<file path="src/rtl/comparator_pkg.sv">
// Shared types for the iterative magnitude comparator: FSM state encoding,
// the gt/eq/lt cascade record and the seed value used at the start of a compare.
package comparator_pkg;

  typedef enum logic {
    IDLE = 1'b0,
    RUN  = 1'b1
  } cmp_state_t;

  typedef struct packed {
    logic gt;
    logic eq;
    logic lt;
  } cmp_result_t;

  // Cascade seed: "equal so far" before any digit has been looked at.
  localparam cmp_result_t CMP_RESET_RESULT = '{gt: 1'b0, eq: 1'b1, lt: 1'b0};

  // Value of the user-visible result before the first compare completes.
  localparam cmp_result_t CMP_CLEAR_RESULT = '{gt: 1'b0, eq: 1'b0, lt: 1'b0};

  // Digit index register width; a single-digit build still needs one bit.
  function automatic int cmp_idx_width(input int ndig);
    return (ndig > 1) ? $clog2(ndig) : 1;
  endfunction

endpackage

</file>
<file path="src/rtl/cmp_digit_slice.sv">
// One DIGIT-bit slice of the magnitude compare. The incoming cascade carries
// the verdict of all more-significant digits; once it is no longer "equal"
// it passes through untouched, so the first difference from the MSB wins.
module cmp_digit_slice
  import comparator_pkg::*;
#(
  parameter int DIGIT = 4
) (
  input  logic [DIGIT-1:0] a_dig,
  input  logic [DIGIT-1:0] b_dig,
  input  cmp_result_t      casc_in,
  output cmp_result_t      casc_out
);

  // Refine the cascade with this digit only while everything above was equal.
  always_comb begin
    casc_out = casc_in;
    if (casc_in.eq) begin
      if (a_dig > b_dig) begin
        casc_out = '{gt: 1'b1, eq: 1'b0, lt: 1'b0};
      end else if (a_dig < b_dig) begin
        casc_out = '{gt: 1'b0, eq: 1'b0, lt: 1'b1};
      end
    end
  end

endmodule

</file>
<file path="src/rtl/iterative_magnitude_comparator.sv">
// Multi-cycle WIDTH-bit magnitude comparator, one DIGIT-bit digit per cycle
// from the MSB down, with a start/busy/done handshake.
// Signed compares flip the sign bit of both latched operands so that
// two's-complement order becomes plain unsigned order.
// Optional feature: define CMP_EARLY_EXIT_EN to finish on the first
// differing digit instead of always walking all NDIG digits.
//
//   state | meaning
//   IDLE  | waiting for start; result registers hold the last verdict
//   RUN   | walking digits idx = NDIG-1 .. 0, cascade accumulating
module iterative_magnitude_comparator
  import comparator_pkg::*;
#(
  parameter int WIDTH = 32,
  parameter int DIGIT = 4
) (
  input  logic             clk,
  input  logic             rst_n,
  input  logic             start,
  input  logic             is_signed,
  input  logic [WIDTH-1:0] a,
  input  logic [WIDTH-1:0] b,
  output logic             busy,
  output logic             done,
  output logic             gt,
  output logic             eq,
  output logic             lt
);

  localparam int NDIG  = (DIGIT > 0) ? (WIDTH / DIGIT) : 1;
  localparam int IDX_W = cmp_idx_width(NDIG);
  localparam logic [IDX_W-1:0] IDX_LAST = IDX_W'(NDIG - 1);
  localparam logic [IDX_W-1:0] IDX_ONE  = IDX_W'(1);

`ifdef CMP_EARLY_EXIT_EN
  localparam bit EARLY_EXIT = 1'b1;
`else
  localparam bit EARLY_EXIT = 1'b0;
`endif

  generate
    if (DIGIT < 1 || DIGIT > WIDTH) begin : g_bad_digit
      $fatal(1, "iterative_magnitude_comparator: DIGIT=%0d out of range 1..WIDTH=%0d", DIGIT, WIDTH);
    end else if ((WIDTH % DIGIT) != 0) begin : g_bad_split
      $fatal(1, "iterative_magnitude_comparator: WIDTH=%0d not a multiple of DIGIT=%0d", WIDTH, DIGIT);
    end
  endgenerate

  cmp_state_t       state_q, state_d;
  logic [WIDTH-1:0] a_q, a_d, b_q, b_d;
  logic [WIDTH-1:0] a_in, b_in;
  logic [IDX_W-1:0] idx_q, idx_d;
  cmp_result_t      casc_q, casc_d;
  cmp_result_t      res_q, res_d;
  cmp_result_t      slice_res;
  logic             done_q, done_d;
  logic             finish;
  logic [DIGIT-1:0] a_dig, b_dig;

  // Map signed order onto unsigned order by inverting the sign bit of both operands.
  always_comb begin
    a_in = a;
    b_in = b;
    if (is_signed) begin
      a_in[WIDTH-1] = ~a[WIDTH-1];
      b_in[WIDTH-1] = ~b[WIDTH-1];
    end
  end

  // Digit select: a single shared slice is fed the digit addressed by idx_q.
  generate
    if (NDIG == 1) begin : g_one_digit
      assign a_dig = a_q;
      assign b_dig = b_q;
    end else begin : g_digit_mux
      logic [DIGIT-1:0] a_arr [NDIG];
      logic [DIGIT-1:0] b_arr [NDIG];
      for (genvar k = 0; k < NDIG; k++) begin : g_split
        assign a_arr[k] = a_q[k*DIGIT +: DIGIT];
        assign b_arr[k] = b_q[k*DIGIT +: DIGIT];
      end
      assign a_dig = a_arr[idx_q];
      assign b_dig = b_arr[idx_q];
    end
  endgenerate

  cmp_digit_slice #(
    .DIGIT (DIGIT)
  ) u_slice (
    .a_dig    (a_dig),
    .b_dig    (b_dig),
    .casc_in  (casc_q),
    .casc_out (slice_res)
  );

  // The run ends on the last digit, or on the first difference when early exit is built in.
  assign finish = (idx_q == '0) || (EARLY_EXIT && !slice_res.eq);

  // Next-state and datapath control; everything holds unless a transition says otherwise.
  always_comb begin
    state_d = state_q;
    a_d     = a_q;
    b_d     = b_q;
    idx_d   = idx_q;
    casc_d  = casc_q;
    res_d   = res_q;
    done_d  = 1'b0;
    unique case (state_q)
      IDLE: begin
        if (start) begin
          a_d     = a_in;
          b_d     = b_in;
          idx_d   = IDX_LAST;
          casc_d  = CMP_RESET_RESULT;
          state_d = RUN;
        end
      end
      RUN: begin
        casc_d = slice_res;
        if (finish) begin
          res_d   = slice_res;
          done_d  = 1'b1;
          idx_d   = '0;
          state_d = IDLE;
        end else begin
          idx_d = idx_q - IDX_ONE;
        end
      end
      default: begin
        state_d = IDLE;
      end
    endcase
  end

  // State, operand, index and result registers; reset aborts any compare in flight.
  always_ff @(posedge clk or negedge rst_n) begin
    if (!rst_n) begin
      state_q <= IDLE;
      a_q     <= '0;
      b_q     <= '0;
      idx_q   <= '0;
      casc_q  <= CMP_RESET_RESULT;
      res_q   <= CMP_CLEAR_RESULT;
      done_q  <= 1'b0;
    end else begin
      state_q <= state_d;
      a_q     <= a_d;
      b_q     <= b_d;
      idx_q   <= idx_d;
      casc_q  <= casc_d;
      res_q   <= res_d;
      done_q  <= done_d;
    end
  end

  assign busy = (state_q == RUN);
  assign done = done_q;
  assign gt   = res_q.gt;
  assign eq   = res_q.eq;
  assign lt   = res_q.lt;

endmodule

</file>
<file path="config.mk">
export PLATFORM = ihp-sg13g2
export DESIGN_NAME = iterative_magnitude_comparator
export DESIGN_NICKNAME = d
export VERILOG_FILES = /design/src/rtl/comparator_pkg.sv /design/src/rtl/cmp_digit_slice.sv /design/src/rtl/iterative_magnitude_comparator.sv
export SDC_FILE = /design/constraint.sdc
export NUM_CORES = 1
export LEC_CHECK = 0
export ABC_AREA = 1
export ABC_CLOCK_PERIOD_IN_PS = 2000
export BUFFER_PORTS_ARGS = -buffer_cell sg13g2_buf_2
export CAP_MARGIN = 10
export CORE_UTILIZATION = 55
export CTS_CLUSTER_SIZE = 5
export DETAILED_ROUTE_END_ITERATION = 8
export PLACE_DENSITY = 0.81
export SYNTH_ARGS = -nofsm -noshare
export SYNTH_HDL_FRONTEND = slang
export SYNTH_HIERARCHICAL = 1
export SYNTH_SLANG_ARGS = --single-unit
</file>
<file path="constraint.sdc">
create_clock -name clk -period 2 [get_ports clk]
set_clock_uncertainty 0.15 [all_clocks]
set_input_delay 0.4 -clock clk [delete_from_list [all_inputs] [get_ports clk]]
set_output_delay 0.4 -clock clk [all_outputs]
set_load 0.1 [all_outputs]
</file>
==> parameters.txt, run 1 <==
Parameter                              Value

Run status
  Run status    complete, but fails checks
  Failing checks    max-fanout violations

Power
  Power share of the sequential group    about 52%
  Sw Ratio    ~28%
  Total internal power    about 4500 uW
  Proportion of power drawn by combinational gates    around a third
  Pwr/cell area    around 800 mW/mm2
  Part of the power in the clock network    about 16%
  Maximum vdd ir drop    13200 uV
  Sw Pwr    approximately 1800 uW
  P_leak    0.287 uW

Global route
  Number of global-route vias before repair    slightly above 3000
  Global-route usage over all layers    approximately 8.2%
  Overflow after GRT    0
  First-pass GRT wire length    slightly below 20000 um
  Maximum number of pins on one net before global-route repair    17
  Number of antenna violations at the first check in global routing    0

Final layout
  Filler cells    557
  N_diodes    0
  Final standard cell utilization of the core    67.7%
  Fin nets    between 500 and 600
  Area occupied by registers    between 0.003 and 0.004 mm2
  Fraction of final layout cells sized beyond drive strength 1    20.6%
  Area of the multi-input gates    approximately 0.0026 mm2
  Area growth from synthesis to layout    18.0%

Job
  Reported max-cap violation count    0

Synth
  Post-synthesis instance total    roughly 400
  Count of state elements after synthesis    75
  Post-synth cell types    20
  Fraction of post-synthesis cell area in the top cell type by area    55.0%
  Mean post-synth cell area    17.2 um2
  Post-synthesis instance area    roughly 0.0067 mm2
  Cell types with the largest area share after synthesis    sg13g2_dfrbpq_1 55%, sg13g2_mux2_1 13%, sg13g2_nand2_1 7.7%
  Primary flip-flop cell chosen by synthesis mapping    sg13g2_dfrbpq_1
  Number of warning messages in the yosys log    4
  Share of synthesized area occupied by flip-flops and latches    55.0%
  Cell types with the highest counts after synthesis    75 x sg13g2_dfrbpq_1, 71 x sg13g2_nand2_1, 59 x sg13g2_nor2_1, 48 x sg13g2_mux2_1, 30 x sg13g2_inv_1
  Most repeated cell in the gate-level netlist after synthesis    sg13g2_dfrbpq_1
  Leading area contributor after synthesis    sg13g2_dfrbpq_1
  Syn Nets    between 400 and 500

Routing
  Total wirelength of the detailed-routed design    12100 um
  Routed WL per cell    approximately 24 um
  Initial DRC Count    approximately 160
  Antenna Violating Nets Remaining    0
  Wire length on Metal2    between 6000 and 7000 um
  Average via count per standard cell    between 5 and 6
  Number of detailed-route iterations in the first pass    4
  Detail Route Metal4 WL    ~210 um
  Routed wire length on Metal3    roughly 5100 um
  DRC errors left    0
  Total number of vias    roughly 2800

Timing
  RSZ-0062 raised after global routing    no
  Share of the clock period used by the worst path    88.4%
  Headroom to the max-slew limit    between 90% and 100%
  Number of pins with negative max-slew slack in the final report    0
  F_max    about 0.57 GHz
  Count of final hold-check violations    0
  Max-fanout violation count    1
  Actual transition at the worst max-transition pin    0.220 ns
  Final setup violation count    0
  Post-Route Setup TNS    0 ns
  Time the worst path needs with I/O delays and setup    1.77 ns

Setup path
  Delay contributed by the slowest stage of the critical path    ~0.30 ns
  Chain of cells forming the critical path    buf_1 > buf_1 > nor2_1 > nor3_1 > nor2_1 > nand2_1 > xor2_1 > nor2_2 > nand2_2 > nand2_2 > a21oi_1 > inv_1 > o21ai_1
  Critical Path Fanout Max    8
  Reg2reg setup slack    about 0.23 ns
  Critical Path End Type    flop
  Critical Path RT    2.04 ns
  Startpoint Class    flop
  WS Path Type    reg2reg
  Slowest library cell on the worst path    sg13g2_dfrbpq_1
  Arrival time reported for the critical path endpoint    1.81 ns

CTS
  Post-cts hold buffer count    0
  CTS tree    done
  Insertion delay of the later-clocked pin in the worst-skew pair    about 0.33 ns
  Register clock-pin slew on the reported worst setup and hold paths    approximately 0.03 ns
  Clk sink count    75
  Clock root cell    sg13g2_buf_4
  Post CTS Setup Buffer Count    0
  CTS max path bufs    2
  Resized Gates After CTS    0
  Total CTS buffers    17
  Depth of the CTS H-tree    4

Die
  Horizontal extent of the die    between 100 and 150 um
  Die H    145 um
  Number of primary I/O pins    73
  Placeable core region    about 0.012 mm2
  Overall die area    between 0.02 and 0.025 mm2
  Standard-cell rows    28
  Tap cells    0
  Initial Util    a little under three fifths

Place
  Routability-driven placement congestion ratio    0.513
  Buffers on Ports    between 70 and 80
  Estimated wirelength of the detail-placed design    9580 um

Min path
  Tightest Hold Check Type    in2reg
## power groups by stage
stage                     Combinational [uW]  Clock, uW  Sequential (uW)
after floorplan                         1480          0             3350
after global placement                  1960          0             3310
after detailed placement                2020          0             3320
after CTS                               2040       1010             3310
after global routing                    2280       1080             3370
final                                   2050        995             3300
## cell type report
cell class / instances / area share [%]
Clock buffer: 17 / 4.97
Multi-Input combinational cell: 265 / 33.6
Inverter: 32 / 2.26
Clock inverter: 5 / 0.345
Timing Repair Buffer: 112 / 12.2
Sequential cell: 75 / 46.6
## placed cells by master, fill, tap and decap left out, types with 10 or more instances in the layout
| master | Yosys | final |
|---|---|---|
| sg13g2_dfrbpq_1 | 75 | 75 |
| sg13g2_buf_2 | 14 | 75 |
| sg13g2_nand2_1 | 71 | 71 |
| sg13g2_nor2_1 | 59 | 59 |
| sg13g2_mux2_1 | 48 | 48 |
| sg13g2_buf_1 | 0 | 36 |
| sg13g2_inv_1 | 30 | 35 |
| sg13g2_a21oi_1 | 29 | 29 |
| sg13g2_buf_8 | 1 | 17 |
| sg13g2_nand2b_1 | 11 | 11 |
| sg13g2_nor3_1 | 10 | 10 |
## worst paths after layout
kind	start	end	cells past startpoint
worst max-delay path	idx_q[2]	casc_q[2]	13
worst min-delay path	b[14]	b_q[14]	3
worst max register to register	idx_q[2]	casc_q[2]	13
worst min register to register	a_q[12]	a_q[12]	2
max in group asynchronous	rst_n	b_q[17]	3
min in group asynchronous	rst_n	b_q[24]	2
## stage by stage
stage	instances	instance area (um2)	hold WS (ns)	power, uW	setup WS (ns)
3_5_place_dp	484	7460	0.139	5350	0.280
5_1_grt	506	7880	0.0627	6730	0.0924
6_report	506	7880	0.0979	6340	0.231
2_1_floorplan	389	6680	0.117	4820	0.607
4_1_cts	506	7880	0.0846	6360	0.262
3_3_place_gp	483	7460	0.130	5270	0.371
## metal layers
| layer | global-route usage (%) | vias to the layer above | part of all wire [%] |
|---|---|---|---|
| Metal1 | - | 1542 | - |
| Metal2 | 21.3 | 1250 | 56 |
| Metal3 | 12.6 | 34 | 42 |
| Metal4 | 0 | 3 | 1.7 |
| Metal5 | 0 | - | 0.16 |
## worst max-delay path, delay by kind of cell, from the launching register on
| family | cells | cell delay, ns |
|---|---|---|
| flops | 1 | 0.30 |
| xor+xnor | 1 | 0.13 |
| compound gates | 2 | 0.18 |
| simple gates | 7 | 0.52 |
| buf+inv | 3 | 0.36 |
## kinds of logic after synthesis
group	share of synthesized area, %
xor+xnor	0.870
simple gates	20.6
mux	13.0
compound gates	5.08
flops	55.0
buf+inv	5.35
## registers in the layout, indices dropped and copies added (netlist names)
register	cells
a_q	32
b_q	32
casc_q	3
idx_q	3
busy	1
done	1
eq	1
gt	1
lt	1
No activity file was read; power rests on OpenSTA's default activity.
==> run 2: changes to the inputs <==
CORE_UTILIZATION = 29   (was 55)
PLACE_DENSITY = default   (was 0.81)
==> parameters.txt, run 2 (synthesis gave the netlist of run 1 again) <==
Parameter                              Value

Place
  Placed inst area    0.00748 mm2 (was 0.00746 mm2)
  Buffers on Ports    72 (unchanged)
  Routability-driven placement congestion ratio    0.498 (was 0.513)
  Worst Setup Slack post-DPL    0.328 ns (was 0.280 ns)
  Estimated wirelength of the detail-placed design    10500 um (was 9580 um)

Global route
  Overflow after GRT    0 (unchanged)
  Global routing usage on Metal4    0.116% (was 0%)
  Number of antenna violations at the first check in global routing    0 (unchanged)
  Grt peak-use layer    Metal2 (unchanged)
  Maximum number of pins on one net before global-route repair    17 (unchanged)
  Number of global-route vias before repair    3129 (was 3026)
  Metal2 track demand over resource in global routing    12.3% (was 21.3%)
  GR Metal3 Demand/Resource    9.12% (was 12.6%)
  First-pass GRT wire length    20100 um (was 19500 um)
  Global-route usage over all layers    5.30% (was 8.20%)

CTS
  Insertion delay of the later-clocked pin in the worst-skew pair    0.30 ns (was 0.33 ns)
  CTS max path bufs    2 (unchanged)
  Clk sink count    75 (unchanged)
  Register clock-pin slew on the reported worst setup and hold paths    0.03 ns (about the same)
  Clock root cell    sg13g2_buf_8 (was sg13g2_buf_4)
  Total CTS buffers    17 (unchanged)
  Post CTS Setup Buffer Count    0 (unchanged)
  Post-cts hold buffer count    0 (unchanged)
  CTS tree    done (unchanged)
  Resized Gates After CTS    0 (unchanged)
  Depth of the CTS H-tree    4 (unchanged)

Timing
  Minimum setup slack in the final design    0.313 ns (was 0.231 ns)
  Count of final hold-check violations    0 (unchanged)
  Share of the clock period used by the worst path    84.3% (was 88.4%)
  F_max    0.593 GHz (was 0.565 GHz)
  Actual transition at the worst max-transition pin    0.250 ns (was 0.220 ns)
  Headroom to the max-slew limit    90.0% (was 91.2%)
  Post-Route Setup TNS    0 ns (unchanged)
  Final setup violation count    0 (unchanged)
  Time the worst path needs with I/O delays and setup    1.69 ns (was 1.77 ns)
  RSZ-0062 raised after global routing    no (unchanged)
  Max-fanout violation count    1 (unchanged)
  Number of pins with negative max-slew slack in the final report    0 (unchanged)

Routing
  Initial DRC Count    160 (was 164)
  DRC errors left    0 (unchanged)
  Total number of vias    2820 (was 2829)
  Antenna Violating Nets Remaining    0 (unchanged)
  Average via count per standard cell    5.53 (was 5.59)
  Routed WL per cell    25.5 um (was 23.8 um)
  Number of detailed-route iterations in the first pass    4 (unchanged)
  Total wirelength of the detailed-routed design    13000 um (was 12100 um)

Die
  Tap cells    0 (unchanged)
  Die H    187 um (was 145 um)
  Horizontal extent of the die    187 um (was 145 um)
  Standard-cell rows    39 (was 28)
  Initial Util    30.0% (was 57.4%)
  Placeable core region    0.0223 mm2 (was 0.0116 mm2)
  Number of primary I/O pins    73 (unchanged)
  Overall die area    0.0349 mm2 (was 0.0211 mm2)

Final layout
  Most frequent cells in the layout    75 x sg13g2_dfrbpq_1, 73 x sg13g2_buf_2, 71 x sg13g2_nand2_1 (was 75 x sg13g2_dfrbpq_1, 75 x sg13g2_buf_2, 71 x sg13g2_nand2_1)
  Filler cells    1412 (was 557)
  Fraction of final layout cells sized beyond drive strength 1    20.0% (was 20.6%)
  Area growth from synthesis to layout    23.6% (was 18.0%)
  Largest registers    a_q x32, b_q x32 (unchanged)
  Final Instance Area    0.00826 mm2 (was 0.00788 mm2)
  Fin nets    575 (was 571)
  Most common library cell in the layout ignoring fill and taps    sg13g2_dfrbpq_1
  N_diodes    0 (unchanged)
  Final standard cell utilization of the core    37.0% (was 67.7%)

Setup path
  Critical Path RT    2.01 ns (was 2.04 ns)
  Reg2reg setup slack    0.31 ns (was 0.23 ns)
  Critical Path End Type    flop (unchanged)
  Critical register-to-register path startpoint    idx_q[2] (unchanged)
  WS Path Type    reg2reg (unchanged)
  Arrival time reported for the critical path endpoint    1.70 ns (was 1.81 ns)
  Endpoint of the lowest-slack register-to-register path    casc_q[0] (was casc_q[2])
  Worst Reg-to-Reg Cells    12 (was 13)
  Critical Path Fanout Max    8 (unchanged)
  Startpoint Class    flop (unchanged)

Min path
  Worst Hold Launch    a[29] (was b[14])
  Hold path depth    3 (unchanged)
  End of the worst hold path    a_q[29] (was b_q[14])
  Tightest Hold Check Type    in2reg (unchanged)

Power
  P_leak    0.931 uW (was 0.287 uW)
  Maximum vdd ir drop    18600 uV (was 13200 uV)
  Pwr/cell area    851 mW/mm2 (was 805 mW/mm2)

Job
  Reported max-cap violation count    0 (unchanged)

Run status
  Failing checks    max-fanout violations (unchanged)
  Run status    complete, but fails checks (unchanged)
[run 2: power breakdown]
group	switching (uW)	internal, uW
Sequential	242	3030
Combinational	1160	894
Clock	503	1200
Total	1900	5120
[run 2: cell type report]
cell class / count / area [um2] / share of cell area, %
Inverter: 32 / 178 / 2.15
Clock buffer: 17 / 749 / 9.08
Timing Repair Buffer: 116 / 982 / 11.9
Sequential cell: 75 / 3670 / 44.5
Clock inverter: 5 / 27.2 / 0.330
Multi-Input combinational cell: 265 / 2650 / 32.0
[run 2: layer usage]
layer,vias to the layer above,wire length [um]
Metal2,1232,6530
Metal4,0,231
Metal1,1553,-
Metal3,35,6240
Metal5,-,0
[run 2: worst max path at each step]
stage	depth (start not counted)	startpoint	endpoint	slack, ns
finish	12	idx_q[2]	casc_q[0]	0.31
global placement	18	idx_q[2]	casc_q[0]	0.42
CTS	12	idx_q[2]	casc_q[0]	0.32
detailed placement	12	idx_q[2]	casc_q[0]	0.33
floorplan	15	idx_q[2]	casc_q[0]	0.61
global route	13	idx_q[2]	casc_q[0]	0.10
[run 2: through the flow]
step | std cells | hold slack [ns] | total power (uW)
6_report | 510 | 0.133 | 7020
5_1_grt | 510 | 0.115 | 7450
4_1_cts | 510 | 0.124 | 7080
3_5_place_dp | 488 | 0.138 | 5350
3_3_place_gp | 488 | 0.131 | 5310
2_1_floorplan | 389 | 0.117 | 4820
[run 2: worst max-delay path, stage by stage (launching register included)]
cell and delay (ns):
sg13g2_dfrbpq_1 0.19, sg13g2_buf_1 0.14, sg13g2_buf_1 0.19, sg13g2_nor2_1 0.07, sg13g2_nor3_1 0.11, sg13g2_nor2_1 0.08, sg13g2_nand2_1 0.07, sg13g2_xor2_1 0.13
sg13g2_nor2_2 0.07, sg13g2_a21oi_1 0.11, sg13g2_nand2b_1 0.10, sg13g2_inv_1 0.04, sg13g2_o21ai_1 0.09
==> run 3: changes to the inputs <==
ABC_CLOCK_PERIOD_IN_PS = 1700   (was 2000)
clock period = 1.7 ns   (was 2 ns; I/O delays follow)
==> parameters.txt, run 3 (synthesis gave the netlist of run 1 again) <==
Parameter                              Value

Run status
  Run status    complete, but fails checks (unchanged)
  Failing checks    max-fanout violations (unchanged)

Global route
  Number of global-route vias before repair    3053 (was 3129)
  First-pass GRT wire length    20300 um (was 20100 um)
  Overflow after GRT    0 (unchanged)
  Number of antenna violations at the first check in global routing    0 (unchanged)
  Maximum number of pins on one net before global-route repair    17 (unchanged)
  Global-route usage over all layers    5.32% (was 5.30%)

Job
  Reported max-cap violation count    0 (unchanged)

Die
  Horizontal extent of the die    187 um (unchanged)
  Tap cells    0 (unchanged)
  Initial Util    30.0% (unchanged)
  Die H    187 um (unchanged)
  Standard-cell rows    39 (unchanged)
  Placeable core region    0.0223 mm2 (unchanged)
  Number of primary I/O pins    73 (unchanged)
  Overall die area    0.0349 mm2 (unchanged)

Power
  Part of the power in the clock network    23.9% (was 24.3%)
  Sw Pwr    2290 uW (was 1900 uW)
  Pwr/cell area    1010 mW/mm2 (was 851 mW/mm2)
  Proportion of power drawn by combinational gates    30.0% (was 29.2%)
  P_leak    0.925 uW (was 0.931 uW)
  Post-layout total power    8370 uW (was 7020 uW)
  Maximum vdd ir drop    14100 uV (was 18600 uV)
  Total internal power    6080 uW (was 5120 uW)
  Sw Ratio    27.3% (was 27.1%)
  Power share of the sequential group    46.0% (was 46.5%)

Place
  Estimated wirelength of the detail-placed design    10700 um (was 10500 um)
  Worst Setup Slack post-DPL    0.0222 ns (was 0.328 ns)
  Routability-driven placement congestion ratio    0.501 (was 0.498)
  Buffers on Ports    72 (unchanged)

Timing
  Number of pins with negative max-slew slack in the final report    0 (unchanged)
  Max-fanout violation count    1 (unchanged)
  Headroom to the max-slew limit    90.9% (was 90.0%)
  RSZ-0062 raised after global routing    no (unchanged)
  Share of the clock period used by the worst path    94.3% (was 84.3%)
  Count of final hold-check violations    0 (unchanged)
  Final setup violation count    0 (unchanged)
  Post-Route Setup TNS    0 ns (unchanged)
  Actual transition at the worst max-transition pin    0.228 ns (was 0.250 ns)
  Minimum setup slack in the final design    0.0971 ns (was 0.313 ns)
  F_max    0.624 GHz (was 0.593 GHz)
  Time the worst path needs with I/O delays and setup    1.60 ns (was 1.69 ns)

Setup path
  Arrival time reported for the critical path endpoint    1.61 ns (was 1.70 ns)
  Critical Path End Type    flop (unchanged)
  Worst path most repeated cell    sg13g2_nand2_2
  Critical Path RT    1.71 ns (was 2.01 ns)
  Critical Path Fanout Max    6 (was 8)
  Startpoint Class    flop (unchanged)
  Delay contributed by the slowest stage of the critical path    0.22 ns (was 0.19 ns)
  Slowest library cell on the worst path    sg13g2_dfrbpq_1 (unchanged)
  WS Path Type    reg2reg (unchanged)
  CP bufs+invs    3 (unchanged)
  Chain of cells forming the critical path    buf_2 > buf_2 > nor2_1 > nor3_1 > nor2_2 > nand2_2 > xor2_1 > nor2_2 > nand2_2 > nand2_2 > a21oi_1 > inv_1 > o21ai_1 (was buf_1 > buf_1 > nor2_1 > nor3_1 > nor2_1 > nand2_1 > xor2_1 > nor2_2 > a21oi_1 > nand2b_1 > inv_1 > o21ai_1)
  Cell family with most CP delay    simple AND/OR/NAND/NOR gates (unchanged)

Routing
  DRC errors left    0 (unchanged)
  Total wirelength of the detailed-routed design    13300 um (was 13000 um)
  Number of detailed-route iterations in the first pass    4 (unchanged)
  Average via count per standard cell    5.47 (was 5.53)
  Initial DRC Count    89 (was 160)
  Routed WL per cell    26.1 um (was 25.5 um)
  Total number of vias    2777 (was 2820)
  Antenna Violating Nets Remaining    0 (unchanged)

Final layout
  N_diodes    0 (unchanged)
  Most common library cell in the layout ignoring fill and taps    sg13g2_buf_2 (was sg13g2_dfrbpq_1)
  Fin nets    573 (was 575)
  Largest registers    a_q x32, b_q x32 (unchanged)
  Most frequent cells in the layout    86 x sg13g2_buf_2, 75 x sg13g2_dfrbpq_1, 68 x sg13g2_nand2_1 (was 75 x sg13g2_dfrbpq_1, 73 x sg13g2_buf_2, 71 x sg13g2_nand2_1)
  Area growth from synthesis to layout    24.7% (was 23.6%)
  Fraction of final layout cells sized beyond drive strength 1    24.4% (was 20.0%)

Min path
  Tightest Hold Check Type    in2reg (unchanged)

CTS
  Post CTS Setup Buffer Count    0 (unchanged)
  CTS max path bufs    2 (unchanged)
  Depth of the CTS H-tree    4 (unchanged)
  Resized Gates After CTS    0 (unchanged)
  Total CTS buffers    17 (unchanged)
  Insertion delay of the later-clocked pin in the worst-skew pair    0.29 ns (was 0.30 ns)
  Clock root cell    sg13g2_buf_8 (unchanged)
  Post-cts hold buffer count    0 (unchanged)
  CTS tree    done (unchanged)
  Clk sink count    75 (unchanged)
  Register clock-pin slew on the reported worst setup and hold paths    0.03 ns (about the same)
[run 3: cell type report]
cell class / instances / area [um2]
clock buffers: 17 / 749
repair buffers: 114 / 1020
clock inverters: 5 / 27.2
flip-flops and latches: 75 / 3670
multi-input cells: 265 / 2670
inverters: 32 / 180
fillers: 1428 / 14000
[run 3: final timing paths]
path | start | end | slack (ns) | depth (start not counted)
worst max-delay path | idx_q[2] | casc_q[2] | 0.1 | 13
worst min-delay path | b[28] | b_q[28] | 0.08 | 3
worst max register to register | idx_q[2] | casc_q[2] | 0.1 | 13
worst min register to register | b_q[12] | b_q[12] | 0.14 | 2
max in group asynchronous | rst_n | a_q[8] | 0.86 | 3
min in group asynchronous | rst_n | a_q[18] | 0.16 | 1
[run 3: power groups by stage]
stage / clock [uW] / sequential, uW / combinational (uW)
global placement: 0 / 3880 / 2390
global route: 2100 / 3940 / 2800
floorplan: 0 / 3940 / 1740
CTS: 2030 / 3870 / 2470
detailed placement: 0 / 3890 / 2450
finish: 2000 / 3850 / 2510
[run 3: through the flow]
step / hold WS, ns / utilization, % / cells / area, um2
2_1_floorplan: 0.117 / - / 389 / 6680
3_3_place_gp: 0.131 / 33.7 / 486 / 7510
3_5_place_dp: 0.135 / 33.7 / 486 / 7510
4_1_cts: 0.0641 / 37.2 / 508 / 8290
5_1_grt: 0.0570 / 37.3 / 508 / 8320
6_report: 0.0791 / 37.3 / 508 / 8320
[run 3: routing by layer]
| metal | track usage, % | vias up | wire, um | share of wire [%] |
|---|---|---|---|---|
| Metal1 | - | 1548 | - | - |
| Metal2 | 12.7 | 1216 | 7070 | 53 |
| Metal3 | 8.93 | 13 | 6160 | 46 |
| Metal4 | 0 | 0 | 44 | 0.33 |
| Metal5 | 0 | - | 0 | 0 |
[run 3: worst register-to-register path, delay by kind of cell (launching register included)]
family,cells,stage delay (ns)
flip-flops,1,0.22
AND/OR/NAND/NOR,7,0.50
XOR/XNOR,1,0.13
buffers and inverters,3,0.30
AO/OA/AOI/OAI,2,0.17
